--- src/rtl/contador_pkg.sv ---
// ---------------------------------------------------------------------------
// contador_pkg
// Shared definitions for the contador_ctrl step sequencer: controller state
// encoding, field widths and the 8-entry output sequence table.
// No ports (package).
// ---------------------------------------------------------------------------
package contador_pkg;

    typedef enum logic [1:0] {
        ST_IDLE  = 2'd0,
        ST_RUN   = 2'd1,
        ST_PAUSE = 2'd2,
        ST_DONE  = 2'd3
    } state_t;

    localparam int IDX_W    = 3;  // sequence index width (8 entries)
    localparam int Q_W      = 4;  // sequence value width
    localparam int NSTEPS_W = 4;  // steps-per-run input width
    localparam int REM_W    = 5;  // remaining-step counter, holds up to 16
    localparam int PRESC_W  = 4;  // prescaler, holds up to DIV-1 = 15

    // Index 0 is the rightmost element of the concatenation.
    localparam logic [7:0][Q_W-1:0] SEQ_TABLE = {
        4'b1000, 4'b1100, 4'b1110, 4'b1111,
        4'b0111, 4'b0011, 4'b0001, 4'b0000
    };

    function automatic logic [Q_W-1:0] seq_value(input logic [IDX_W-1:0] i);
        return SEQ_TABLE[i];
    endfunction

endpackage

--- src/rtl/contador_seq.sv ---
// ---------------------------------------------------------------------------
// contador_seq
// Sequence index register plus table lookup. The index advances by one
// (wrapping 7->0) on each cycle with step=1 and returns to 0 on clr=1.
// Ports:
//   clk   in   clock, rising edge
//   rst   in   asynchronous active-high reset (index -> 0)
//   step  in   advance the index this cycle
//   clr   in   force the index to 0 this cycle (wins over step)
//   idx   out  current index
//   q     out  SEQ_TABLE[idx]
// ---------------------------------------------------------------------------
module contador_seq
    import contador_pkg::*;
(
    input  logic             clk,
    input  logic             rst,
    input  logic             step,
    input  logic             clr,
    output logic [IDX_W-1:0] idx,
    output logic [Q_W-1:0]   q
);

    logic [IDX_W-1:0] idx_q;
    logic [IDX_W-1:0] idx_d;

    always_comb begin
        idx_d = idx_q;
        if (clr) begin
            idx_d = '0;
        end else if (step) begin
            // Natural 3-bit overflow gives the 7->0 wrap.
            idx_d = idx_q + IDX_W'(1);
        end
    end

    always_ff @(posedge clk or posedge rst) begin
        if (rst) begin
            idx_q <= '0;
        end else begin
            idx_q <= idx_d;
        end
    end

    assign idx = idx_q;
    assign q   = seq_value(idx_q);

endmodule

--- src/rtl/contador_ctrl.sv ---
// ---------------------------------------------------------------------------
// contador_ctrl
// Run controller for a prescaled step sequencer. A run of nsteps steps
// (0 means 16) starts from IDLE on start; every DIV clocks in RUN a step
// strobe advances the sequence index. pause holds the run, stop aborts it
// without a done pulse. The index is not reset by start, so runs continue
// the sequence; clr in IDLE returns it to 0.
// Parameters:
//   DIV     clock cycles per step (1..16)
// Ports:
//   C       in   clock, rising edge
//   R       in   asynchronous active-high reset
//   start   in   begin a run (IDLE only)
//   stop    in   abort the run (RUN/PAUSE), has priority over pause
//   pause   in   level, holds the run while high
//   clr     in   clear the sequence index (IDLE only)
//   nsteps  in   steps per run, latched at start; 0 means 16
//   step    out  one-cycle advance strobe (combinational)
//   Q       out  current sequence value
//   idx     out  current sequence index
//   busy    out  high in RUN or PAUSE
//   done    out  one-cycle pulse after a run completes normally
// ---------------------------------------------------------------------------
module contador_ctrl
    import contador_pkg::*;
#(
    parameter int DIV = 2
) (
    input  logic       C,
    input  logic       R,
    input  logic       start,
    input  logic       stop,
    input  logic       pause,
    input  logic       clr,
    input  logic [3:0] nsteps,
    output logic       step,
    output logic [3:0] Q,
    output logic [2:0] idx,
    output logic       busy,
    output logic       done
);

    localparam logic [PRESC_W-1:0] PRESC_MAX = PRESC_W'(DIV - 1);

    state_t             state_q, state_d;
    logic [PRESC_W-1:0] presc_q, presc_d;
    logic [REM_W-1:0]   rem_q,   rem_d;
    logic               step_int;
    logic               clr_seq;

    always_comb begin
        state_d  = state_q;
        presc_d  = presc_q;
        rem_d    = rem_q;
        step_int = 1'b0;

        case (state_q)
            ST_IDLE: begin
                if (start) begin
                    state_d = ST_RUN;
                    presc_d = '0;
                    rem_d   = (nsteps == '0) ? REM_W'(16) : {1'b0, nsteps};
                end
            end

            ST_RUN: begin
                if (stop) begin
                    state_d = ST_IDLE;
                    presc_d = '0;
                end else if (pause) begin
                    // Prescaler holds so no strobe is lost across the pause.
                    state_d = ST_PAUSE;
                end else begin
                    step_int = (presc_q == PRESC_MAX);
                    presc_d  = step_int ? '0 : presc_q + PRESC_W'(1);
                    if (step_int) begin
                        rem_d = rem_q - REM_W'(1);
                        if (rem_q == REM_W'(1)) begin
                            state_d = ST_DONE;
                        end
                    end
                end
            end

            ST_PAUSE: begin
                if (stop) begin
                    state_d = ST_IDLE;
                    presc_d = '0;
                end else if (!pause) begin
                    state_d = ST_RUN;
                end
            end

            ST_DONE: begin
                // A start arriving here is deliberately dropped.
                state_d = ST_IDLE;
            end

            default: begin
                state_d = ST_IDLE;
            end
        endcase
    end

    always_ff @(posedge C or posedge R) begin
        if (R) begin
            state_q <= ST_IDLE;
            presc_q <= '0;
            rem_q   <= '0;
        end else begin
            state_q <= state_d;
            presc_q <= presc_d;
            rem_q   <= rem_d;
        end
    end

    // clr only acts in IDLE; with start it still applies, so the run begins at 0.
    assign clr_seq = (state_q == ST_IDLE) && clr;

    contador_seq u_seq (
        .clk  (C),
        .rst  (R),
        .step (step_int),
        .clr  (clr_seq),
        .idx  (idx),
        .q    (Q)
    );

    assign step = step_int;
    assign busy = (state_q == ST_RUN) || (state_q == ST_PAUSE);
    assign done = (state_q == ST_DONE);

endmodule

--- config.mk ---
export PLATFORM = ihp-sg13g2
export DESIGN_NAME = contador_ctrl
export DESIGN_NICKNAME = d
export VERILOG_FILES = /design/src/rtl/contador_pkg.sv /design/src/rtl/contador_seq.sv /design/src/rtl/contador_ctrl.sv
export SDC_FILE = /design/constraint.sdc
export NUM_CORES = 1
export LEC_CHECK = 0
export ABC_AREA = 1
export CORE_AREA = 20 20 83 86
export DETAILED_ROUTE_END_ITERATION = 10
export DIE_AREA = 0 0 103 106
export DONT_BUFFER_PORTS = 1
export PLACE_DENSITY = 0.62
export SKIP_CTS_REPAIR_TIMING = 1
export SLEW_MARGIN = 25
export SYNTH_ARGS = -nofsm -noshare
export SYNTH_HDL_FRONTEND = slang
export SYNTH_HIERARCHICAL = 1
export SYNTH_SLANG_ARGS = --single-unit
--- constraint.sdc ---
create_clock -name C -period 1.4 [get_ports C]
set_input_delay 0.07 -clock C [delete_from_list [all_inputs] [get_ports C]]
set_output_delay 0.07 -clock C [all_outputs]
set_load 0.01 [all_outputs]
### Word level (Yosys, flattened, before mapping)

Memories as Yosys holds them, arrays and structs flattened.
Index checks and enable logic that the tools add are counted.

* RAM bits: 0
* bits in read-only memories: 32
* memories kept: 1
* bits in latches: 0
* bits in registers: 14

* reductions and logical operators: 10
* bitwise gates (word level): 0
* multiply operators: 0
* add/subtract/negate cells: 3
* shifts and indexed selects: 0
* muxes and demuxes: 26
* equality and inequality tests: 14
* div/mod/pow operators: 0
* $lt $le $gt $ge: 1

Memory list
* (no name shown): words 8, width 4, read ports 1, clocked after memory_dff 0, wr ports 0, RTL line contador_pkg.sv:29 `return SEQ_TABLE[i];`

Operators with widths (count)
* 5-bit 2-to-1 mux: 5
* 4-bit 2-to-1 mux: 6
* 2-bit 2-to-1 mux: 7
* 4-bit one-hot mux with 3 select lines: 1
* 2-bit inequality test (second input constant): 5
* 5-bit one-hot mux with 2 select lines: 1
* 4-bit inequality test (second input constant): 2
* 2-bit one-hot mux with 4 select lines: 1
* 4-bit AND reduction: 2
* 3-bit 2-to-1 mux: 2
* 3-bit inequality test (second input constant): 2
* 5-bit by 1-bit == test with 1-bit output (second input constant): 1
* 5-bit AND reduction: 1
* 5-bit by 1-bit subtractor with 5-bit output (second input constant): 1
* 4-bit by 1-bit adder with 4-bit output (second input constant): 1
* 2-bit == test (second input constant): 2
* 4-bit by 1-bit == test with 1-bit output (second input constant): 1
* 4-bit logical NOT: 1
* 3-bit by 4-bit less-than comparator with 1-bit output (second input constant): 1
* 2-bit nonzero test: 2
* 3-bit by 1-bit adder with 3-bit output (second input constant): 1
* 1-bit 2-to-1 mux: 3
* 3-bit nonzero test: 1
* 2-bit by 1-bit == test with 1-bit output (second input constant): 1
* other kinds (3): 3

### Logic depth before layout (Yosys ltp)

Gate-level depths: netlist of run 1.

* depth after elaboration: 6
* depth in mapped cells: 9
* depth with buffers taken out: 9

### Hierarchy

The synthesis of run 1 kept the hierarchy.

Modules (own cells, without submodules)
* contador_ctrl: cells each 106, area each 1315.4 µm², times used 1
* contador_seq: cells each 27, area each 355.6 µm², times used 1

### Worst setup path before layout of run 1

No wires, ideal clock.

* path kind: flip-flop to flip-flop
* from: register state_q[1]
* to: register u_seq.idx_q[1] (netlist: u_seq/idx[1])
* slack: 432 ps
* library setup time: 129 ps
* arrival time: 839 ps
* required time: 1271 ps
* clock period less this slack: 968 ps
* buffers on the path: 0
* stages on the path, launching flop included: 10
* cells stage by stage: dfrbpq_1 > inv_2 > nand2_2 > nor3_2 > nand2_2 > inv_1 > nand2_1 > inv_1 > nor2_1 > nor3_1

* cells in the longest elaborated chain, start to end: 3

Ends and longest elaborated chain
* start, declared: RTL line contador_ctrl.sv:45 `state_t state_q, state_d;`
* start signal, assigned: RTL line contador_ctrl.sv:111 `state_q <= state_d;`
* 2-bit by 1-bit == test with 1-bit output: RTL line contador_ctrl.sv:57 `case (state_q)`
* 1-bit 2-to-1 mux: RTL line contador_ctrl.sv:57
* net step: RTL line contador_ctrl.sv:36 `output logic step,`
* 2-bit nonzero test (no source line)
* end signal, assigned: RTL line contador_seq.sv:41 `idx_q <= idx_d;`
* end, declared: RTL line contador_seq.sv:24 `logic [IDX_W-1:0] idx_q;`

The timed path passes the listed nets, and every way through them passes these cells.
A chain may end at the register's enable or synchronous reset.

### Final worst setup path of run 1

Same ends and word-level chain as after synthesis.

==> results of run 1 <==
[path summary, 6_finish.rpt]
check / cells past startpoint / to
min in group asynchronous: 1 / u_seq/idx[0]
worst max-delay path: 9 / u_seq/idx[1]
worst max register to register: 9 / u_seq/idx[1]
worst min-delay path: 2 / state_q[1]
worst min register to register: 2 / presc_q[2]
max in group asynchronous: 2 / state_q[1]
[worst max-delay path, stage by stage (launching register included)]
cell      delay, ns
dfrbpq_1       0.22
inv_2          0.05
nand2_2        0.08
nor3_2         0.16
nand2_2        0.12
inv_1          0.14
nand2_1        0.10
inv_1          0.06
nor2_1         0.04
nor3_1         0.08
[metrics by stage]
step                total power, W  cell area, sq um  hold WS [ns]  worst slack [ns]
floorplan                  0.00123              1670         0.173             0.432
global placement           0.00132              1660         0.183             0.314
detailed placement         0.00133              1660         0.185             0.239
CTS                        0.00145              1690      -0.00299             0.209
global route               0.00154              1690       0.00352            0.0713
finish                     0.00143              1690      0.000735             0.221
[layout make-up]
cell class | instances | share of cell area, %
multi-input cells | 95 | 49.0
flip-flops and latches | 14 | 40.6
inverters | 22 | 7.94
clock buffers | 3 | 1.61
repair buffers | 2 | 0.858
[kinds of logic (layout without fill, tap and decap cells)]
logic type	after synthesis	after routing	synth area share, %
and+or+nand+nor	77	77	39.1
buffers and inverters	24	27	9.34
AOI/OAI and AO/OA	16	16	8.79
DFF	14	14	41.0
xor gates and xnor gates	2	2	1.74
[flip-flops by register name, indices dropped and copies added (netlist names)]
register   cells
state_q        2
rem_q          5
presc_q        4
u_seq/idx      3
[Yosys cell counts]
library cell | count | area (sq um)
nor3_1 | 5 | 45.4
nand2_2 | 7 | 76.2
xnor2_1 | 2 | 29.0
nand2b_1 | 2 | 18.1
inv_2 | 2 | 14.5
buf_1 | 1 | 7.26
inv_1 | 18 | 98.0
and2_2 | 1 | 10.9
nand4_1 | 1 | 10.9
nor2_1 | 12 | 87.1
buf_4 | 1 | 14.5
inv_4 | 2 | 21.8
a22oi_1 | 1 | 10.8
nand3_1 | 10 | 90.7
nor2b_2 | 2 | 25.4
nor3_2 | 1 | 16.3
nor2_2 | 2 | 21.8
nand2_1 | 32 | 232
a21oi_1 | 6 | 54.4
dfrbpq_1 | 14 | 686
nor2b_1 | 2 | 18.1
o21ai_1 | 9 | 81.6
[metal layers]
metal,wire [um],track usage (%)
Metal3,1210,5.76
Metal5,0,0
Metal2,1510,9.70
Metal4,43,0
[power groups by stage]
| stage | sequential (W) | combinational, W | clock (W) |
|---|---|---|---|
| floorplan | 0.000800 | 0.000430 | 0 |
| global placement | 0.000826 | 0.000493 | 0 |
| detailed placement | 0.000833 | 0.000497 | 0 |
| CTS | 0.000819 | 0.000503 | 0.000125 |
| global route | 0.000830 | 0.000575 | 0.000140 |
| finish | 0.000815 | 0.000497 | 0.000119 |
==> flow_metrics.tcl, run 1 <==
set metrics [dict create \
    hp-start "pause" \
    portBuffers 0 \
    fp.dieH_um 106 \
    rsz0062_at_grt "no" \
    fillers 240 \
    clock.fmax_mhz 848 \
    startpoint_type "flip-flop" \
    grt_overflow 0 \
    leakage_nw 135 \
    fin_crit_ns 1.18 \
    drive_gt1_share_pct 14.7 \
    dp.cells 133 \
    grt_pass1_wl_mm 4.56 \
    drt_iter0_markers 54 \
    p_clk_share_pct 8.3 \
    grt_pass1_vias 776 \
    hold_class "in2reg" \
    syn2layout_area_growth_pct 1.19 \
    path_clk_slew_ns 0.07 \
    required_ns 1.44 \
    io_pins 20 \
    setup_viol 0 \
    mostFrequentLayoutCells "32 x nand2_1, 18 x inv_1, 14 x dfrbpq_1, 12 x nor2_1, 10 x nand3_1" \
    syn_area_per_cell_sq_um 12.6 \
    cts_tree "done" \
    multi_input_area_sq_um 829 \
    crit_start "state_q[1]" \
    tns_ns 0 \
    swShare_pct 34.4 \
    run_status "finished, final reports clean" \
    cts.sinks 14 \
    syn_area_sq_um 1670 \
    intPower_w 0.000939 \
    drtAntennaViolNets 0 \
    synth_cells 133 \
    layout.nets 148 \
    period_share_pct 84.2 \
    root_buffer "buf_2" \
    ff2ff_setup_slack_ns 0.22 \
    cp.arrival_ns 1.22 \
    combPwrFrac_pct 34.7 \
    fp-row-count 16 \
    max-slew-margin-rel_pct 91.3 \
    ys_seq_area_share_pct 41.0 \
    yosys_warnings 4 \
    power_density_nw_per_um2 846 \
    r2r_start "state_q[1]" \
    ctsHtreeMaxLevel 1 \
    maxCapViolCount 0 \
    fp.dieW_um 103 \
    routed_wl_mm 2.77 \
    ys_ff_latch 14 \
    power.switching_w 0.000492 \
    place_congestion 0.492 \
    skew_ns 0.00444 \
    synth_fp_nets 143 \
    synth_cell_types 22 \
    clock_path_buffers 2 \
    clk_latency_ns 0.17 \
    drv_fanout 0 \
    drt-pass1-iter-count 4 \
    antenna_cells 0 \
    track_usage_pct 3.72 \
    wire_per_inst_um 20.3 \
    taps 0 \
    vdd_drop_max_mv 7.96 \
    drv_slew 0 \
    hold_viol_final 0 \
    cts_buffers 3 \
    via_per_inst 5.80 \
    tightest_slew_ns 0.219 \
    dp_hpwl_mm 2.32 \
    setup.worst_path.class "reg2reg" \
    via_count 789 \
    grt_max_degree 9 \
    mostFrequentLayoutCell "nand2_1" \
    fin_util_pct 44.8 \
    end_kind "flip-flop" \
    start_util_pct 44.3 \
    drc 0 \
    die_area_sq_um 10900 \
    coreArea_sq_um 3770 \
    fin_cells 136 \
    pwr-share-seq_pct 57.0 \
    cp_max_fo 5 \
    antenna_found_initial 0 \
    seq_area_sq_um 686 \
]
(Power assumes the default switching activity.)
==> inputs of run 2 (changes only) <==
--- a/config.mk
+++ b/config.mk
@@ -5,12 +5,12 @@
 export SDC_FILE = /design/constraint.sdc
 export NUM_CORES = 1
 export LEC_CHECK = 0
-export ABC_AREA = 1
+export ABC_AREA = 0
 export CORE_AREA = 20 20 83 86
 export DETAILED_ROUTE_END_ITERATION = 10
 export DIE_AREA = 0 0 103 106
 export DONT_BUFFER_PORTS = 1
-export PLACE_DENSITY = 0.62
+export PLACE_DENSITY = 0.63
 export SKIP_CTS_REPAIR_TIMING = 1
 export SLEW_MARGIN = 25
 export SYNTH_ARGS = -nofsm -noshare
==> constraint.sdc (replaced) <==
create_clock -name C -period 1.18 [get_ports C]
set_input_delay 0.059 -clock C [delete_from_list [all_inputs] [get_ports C]]
set_output_delay 0.059 -clock C [all_outputs]
set_load 0.01 [all_outputs]
==> flow_metrics.tcl, run 2 <==
set metrics [dict create \
    cp_max_fo 6 \
    layout_setup_ws_ns 0.0874 \
    startpoint_type "flip-flop" \
    holdPathStages 3 \
    yosys_warnings 4 \
    drv_slew 0 \
    syn_area_sq_um 1730 \
    tightest_slew_ns 0.283 \
    top_register "rem_q" \
    start_util_pct 45.8 \
    rsz0062_at_grt "no" \
    via_per_inst 6.88 \
    cp_slowest_stage_delay_ns 0.25 \
    coreArea_sq_um 3770 \
    clock_path_buffers 2 \
    yosys-top-cells-area "dfrbpq_1 40%, o21ai_1 5.8%, nor2_1 5.0%" \
    ys_ff_latch 14 \
    hold_viol_final 0 \
    taps 0 \
    fp-row-count 16 \
    synth_cells 121 \
    crit_chain "nor2b_2 > and4_1 > buf_1 > nor2_1 > o21ai_1" \
    drt_iter0_markers 84 \
    drive_gt1_share_pct 8.33 \
    layout.nets 144 \
    tns_ns 0 \
    syn_area_per_cell_sq_um 14.3 \
    grt_overflow 0 \
    via_count 908 \
    path_clk_slew_ns 0.08 \
    place_congestion 0.499 \
    dominantRegCellSynth "dfrbpq_1" \
    setup_viol 0 \
    clk_latency_ns 0.18 \
    drc 0 \
    ctsHtreeMaxLevel 1 \
    grt_pass1_wl_mm 5.43 \
    required_ns 1.23 \
    antenna_cells 0 \
    cts_buffers 3 \
    leakage_nw 127 \
    period_share_pct 92.6 \
    root_buffer "buf_2" \
    power_w 0.00132 \
    skew_ns 0.00689 \
    cp.arrival_ns 1.14 \
    max-slew-margin-rel_pct 88.7 \
    crit_slowest_cell "and4_1" \
    mostFrequentLayoutCell "dfrbpq_1" \
    synth_fp_nets 131 \
    largest_reg_flops 5 \
    reg2regPathDepth 5 \
    hold_class "in2reg" \
    grt_pass1_vias 850 \
    setup.worst_path.class "reg2reg" \
    fp.dieW_um 103 \
    routed_wl_mm 3.41 \
    power_density_nw_per_um2 727 \
    end_kind "flip-flop" \
    post-place-ws_ns 0.128 \
    syn2layout_area_growth_pct 4.83 \
    synth_top_area_share_pct 39.7 \
    antenna_found_initial 0 \
    wire_per_inst_um 25.8 \
    run_status "finished, final reports clean" \
    ys_seq_area_share_pct 39.7 \
    synth_cell_types 28 \
    fp.dieH_um 106 \
    cts_tree "done" \
    grt_max_degree 9 \
    synth_common_cells "14 x dfrbpq_1, 12 x inv_1, 12 x nor2_1, 11 x o21ai_1, 9 x nand2_1" \
    drv_fanout 0 \
    fin_crit_ns 1.09 \
    yosysTopAreaCell "dfrbpq_1" \
    drt-pass1-iter-count 4 \
    yosysMostFrequentCell "dfrbpq_1" \
    vdd_drop_max_mv 2.61 \
    drtAntennaViolNets 0 \
    track_usage_pct 4.59 \
    portBuffers 0 \
    dp_hpwl_mm 2.73 \
    io_pins 20 \
    die_area_sq_um 10900 \
    clock.fmax_mhz 915 \
    mostFrequentLayoutCells "14 x dfrbpq_1, 12 x inv_1, 12 x nor2_1, 11 x o21ai_1, 9 x nand2_1" \
    cts.sinks 14 \
    maxCapViolCount 0 \
]
run 2: cells by family (layout without fill, tap and decap cells):
kind of cell              after synthesis  in the layout  share of synthesized area, %
AOI/OAI and AO/OA                      28             28                          16.7
muxes                                   1              1                          1.05
xor gates and xnor gates                7              7                          5.88
DFF                                    14             14                          39.7
buffers and inverters                  16             27                          7.25
and+or+nand+nor                        55             55                          29.4
run 2: critical path: cells and delay by family (launching register included):
kind | cells | cell delay [ns]
buffers and inverters | 1 | 0.16
AND/OR/NAND/NOR | 3 | 0.46
flip-flops | 1 | 0.24
AO/OA/AOI/OAI | 1 | 0.09
run 2: area by class of cell:
| class | count | area (sq um) |
|---|---|---|
| Clock buffer | 3 | 27.2 |
| Timing Repair Buffer | 12 | 116 |
| Fill cell | 238 | 1960 |
| Sequential cell | 14 | 686 |
| Multi-Input combinational cell | 91 | 916 |
| Inverter | 12 | 65.3 |
run 2: report_power, final:
part | switching, W | internal [W] | total (W)
clock | 0.0000940 | 0.0000513 | 0.000145
sequential | 0.0000741 | 0.000775 | 0.000849
combinational | 0.000189 | 0.000133 | 0.000322
total | 0.000358 | 0.000959 | 0.00132
run 2: final timing paths:
check,slack [ns],to,from
max in group asynchronous,0.80,state_q[0],R
max,0.09,rem_q[4],presc_q[0]
min in group asynchronous,0.06,u_seq/idx[2],R
max reg2reg,0.09,rem_q[4],presc_q[0]
min reg2reg,0.34,presc_q[3],presc_q[3]
min,0.03,state_q[0],pause
run 2: through the flow:
step | area [sq um] | util, % | instances | hold slack, ns
after floorplan | 1730 | - | 121 | 0.112
after global routing | 1810 | 48.0 | 132 | 0.00637
after detailed placement | 1730 | 46.0 | 126 | 0.120
final | 1810 | 48.0 | 132 | 0.0286
after global placement | 1730 | 46.0 | 126 | 0.122
after CTS | 1760 | 46.7 | 129 | -0.0865
run 2: routing by layer:
| metal | up-vias | GRT usage, % | wire, um |
|---|---|---|---|
| Metal5 | - | 0 | 0 |
| Metal1 | 450 | - | - |
| Metal4 | 0 | 0 | 142 |
| Metal3 | 35 | 6.88 | 1520 |
| Metal2 | 423 | 12.3 | 1750 |
==> inputs of run 3 (changes only) <==
--- a/config.mk
+++ b/config.mk
@@ -7,10 +7,12 @@
 export LEC_CHECK = 0
 export ABC_AREA = 0
 export CORE_AREA = 20 20 83 86
+export CTS_BUF_LIST = sg13g2_buf_8
 export DETAILED_ROUTE_END_ITERATION = 10
 export DIE_AREA = 0 0 103 106
 export DONT_BUFFER_PORTS = 1
 export PLACE_DENSITY = 0.63
+export RECOVER_POWER = 50
 export SKIP_CTS_REPAIR_TIMING = 1
 export SLEW_MARGIN = 25
 export SYNTH_ARGS = -nofsm -noshare
==> flow_metrics.tcl, run 3 (same netlist as run 2, synthesis figures left out) <==
set metrics [dict create \
    taps 0 \
    leakage_nw 127 \
    cp.arrival_ns 1.05 \
    ctsHtreeMaxLevel 1 \
    pwr-share-seq_pct 58.3 \
    drtAntennaViolNets 0 \
    grt_pass1_vias 852 \
    maxCapViolCount 0 \
    antenna_found_initial 0 \
    crit_chain "nor2b_2 > and4_1 > buf_1 > nor2_1 > o21ai_1" \
    power_density_nw_per_um2 810 \
    clock_path_buffers 2 \
    hold_viol_final 0 \
    syn2layout_area_growth_pct 5.46 \
    path_clk_slew_ns 0.03 \
    max-slew-margin-rel_pct 89.4 \
    intPower_w 0.00110 \
    drc 0 \
    dp_hpwl_mm 2.73 \
    io_pins 20 \
    rsz0062_at_grt "no" \
    drt-pass1-iter-count 4 \
    clock.fmax_mhz 946 \
    start_util_pct 45.8 \
    tightest_slew_ns 0.266 \
    period_share_pct 89.6 \
    startpoint_type "flip-flop" \
    drv_fanout 0 \
    layout.nets 142 \
    fin_area_sq_um 1820 \
    swShare_pct 25.4 \
    fin_util_pct 48.3 \
    place_congestion 0.499 \
    placed_area_sq_um 1730 \
    root_buffer "buf_8" \
    cp_max_fo 6 \
    mostFrequentLayoutCell "dfrbpq_1" \
    via_count 888 \
    die_area_sq_um 10900 \
    drive_gt1_share_pct 8.46 \
    cts.sinks 14 \
    wire_per_inst_um 26.4 \
    cp_slowest_stage_delay_ns 0.25 \
    crit_slowest_cell "and4_1" \
    track_usage_pct 4.63 \
    tns_ns 0 \
    top_register "rem_q" \
    mostFrequentLayoutCells "14 x dfrbpq_1, 12 x inv_1, 12 x nor2_1, 11 x o21ai_1, 9 x nand2_1" \
    p_clk_share_pct 20.3 \
    fp-row-count 16 \
    setup.worst_path.class "reg2reg" \
    clk_latency_ns 0.13 \
    run_status "finished, final reports clean" \
    required_ns 1.17 \
    fp.dieH_um 106 \
    drv_slew 0 \
    vdd_drop_max_mv 3.31 \
    cts_buffers 3 \
    fin_crit_ns 1.06 \
    antenna_cells 0 \
    grt_overflow 0 \
    end_kind "flip-flop" \
    routed_wl_mm 3.43 \
    drt_iter0_markers 70 \
    cts_tree "done" \
    power.switching_w 0.000375 \
    fp.dieW_um 103 \
    combPwrFrac_pct 21.4 \
    hold_class "in2reg" \
    grt_pass1_wl_mm 5.46 \
    via_per_inst 6.83 \
    coreArea_sq_um 3770 \
    largest_reg_flops 5 \
    setup_viol 0 \
    skew_ns 0.00391 \
    portBuffers 0 \
    grt_max_degree 9 \
]
## run 3: changes by cell type in the layout (fill, tap and decap cells not counted)
cell	delta
buf_2	-3
buf_8	+3
dlygate4sd3_1	-2
## run 3: metal layers
metal	part of all wire, %	global-route usage, %	routed length, um
Metal4	3.6	0	124
Metal2	52	12.6	1790
Metal3	44	6.78	1510
Metal5	0	0	0
## run 3: cell type report
cell class,instances,area (sq um)
fillers,237,1950
clock buffers,3,70.8
repair buffers,10,83.5
flip-flops and latches,14,686
inverters,12,65.3
multi-input cells,91,916
## run 3: worst paths after layout
kind	start	end	slack [ns]	cells past startpoint
max	presc_q[0]	rem_q[4]	0.12	5
min	pause	state_q[1]	0.03	2
max reg2reg	presc_q[0]	rem_q[4]	0.12	5
min reg2reg	presc_q[3]	presc_q[3]	0.33	2
max in group asynchronous	R	state_q[0]	0.73	2
min in group asynchronous	R	u_seq/idx[1]	0.11	1
## run 3: worst max-delay path, delay by kind of cell, from the launching register on
kind	cells	cell delay, ns
flops	1	0.22
compound gates	1	0.09
simple gates	3	0.45
buf+inv	1	0.15
## run 3: power by group through the flow
stage | combinational, W | sequential, W | clock (W)
finish | 0.000316 | 0.000860 | 0.000299
global route | 0.000359 | 0.000873 | 0.000320
CTS | 0.000311 | 0.000858 | 0.000306
detailed placement | 0.000310 | 0.000864 | 0
global placement | 0.000302 | 0.000861 | 0
floorplan | 0.000245 | 0.000840 | 0
## run 3: per-stage QoR
stage | setup slack [ns] | std cells | hold slack, ns | total power, W
CTS | 0.114 | 129 | -0.0224 | 0.00148
global placement | 0.178 | 126 | 0.122 | 0.00116
floorplan | 0.211 | 121 | 0.112 | 0.00109
global route | 0.0466 | 130 | 0.0405 | 0.00155
finish | 0.123 | 130 | 0.0325 | 0.00148
detailed placement | 0.128 | 126 | 0.120 | 0.00117
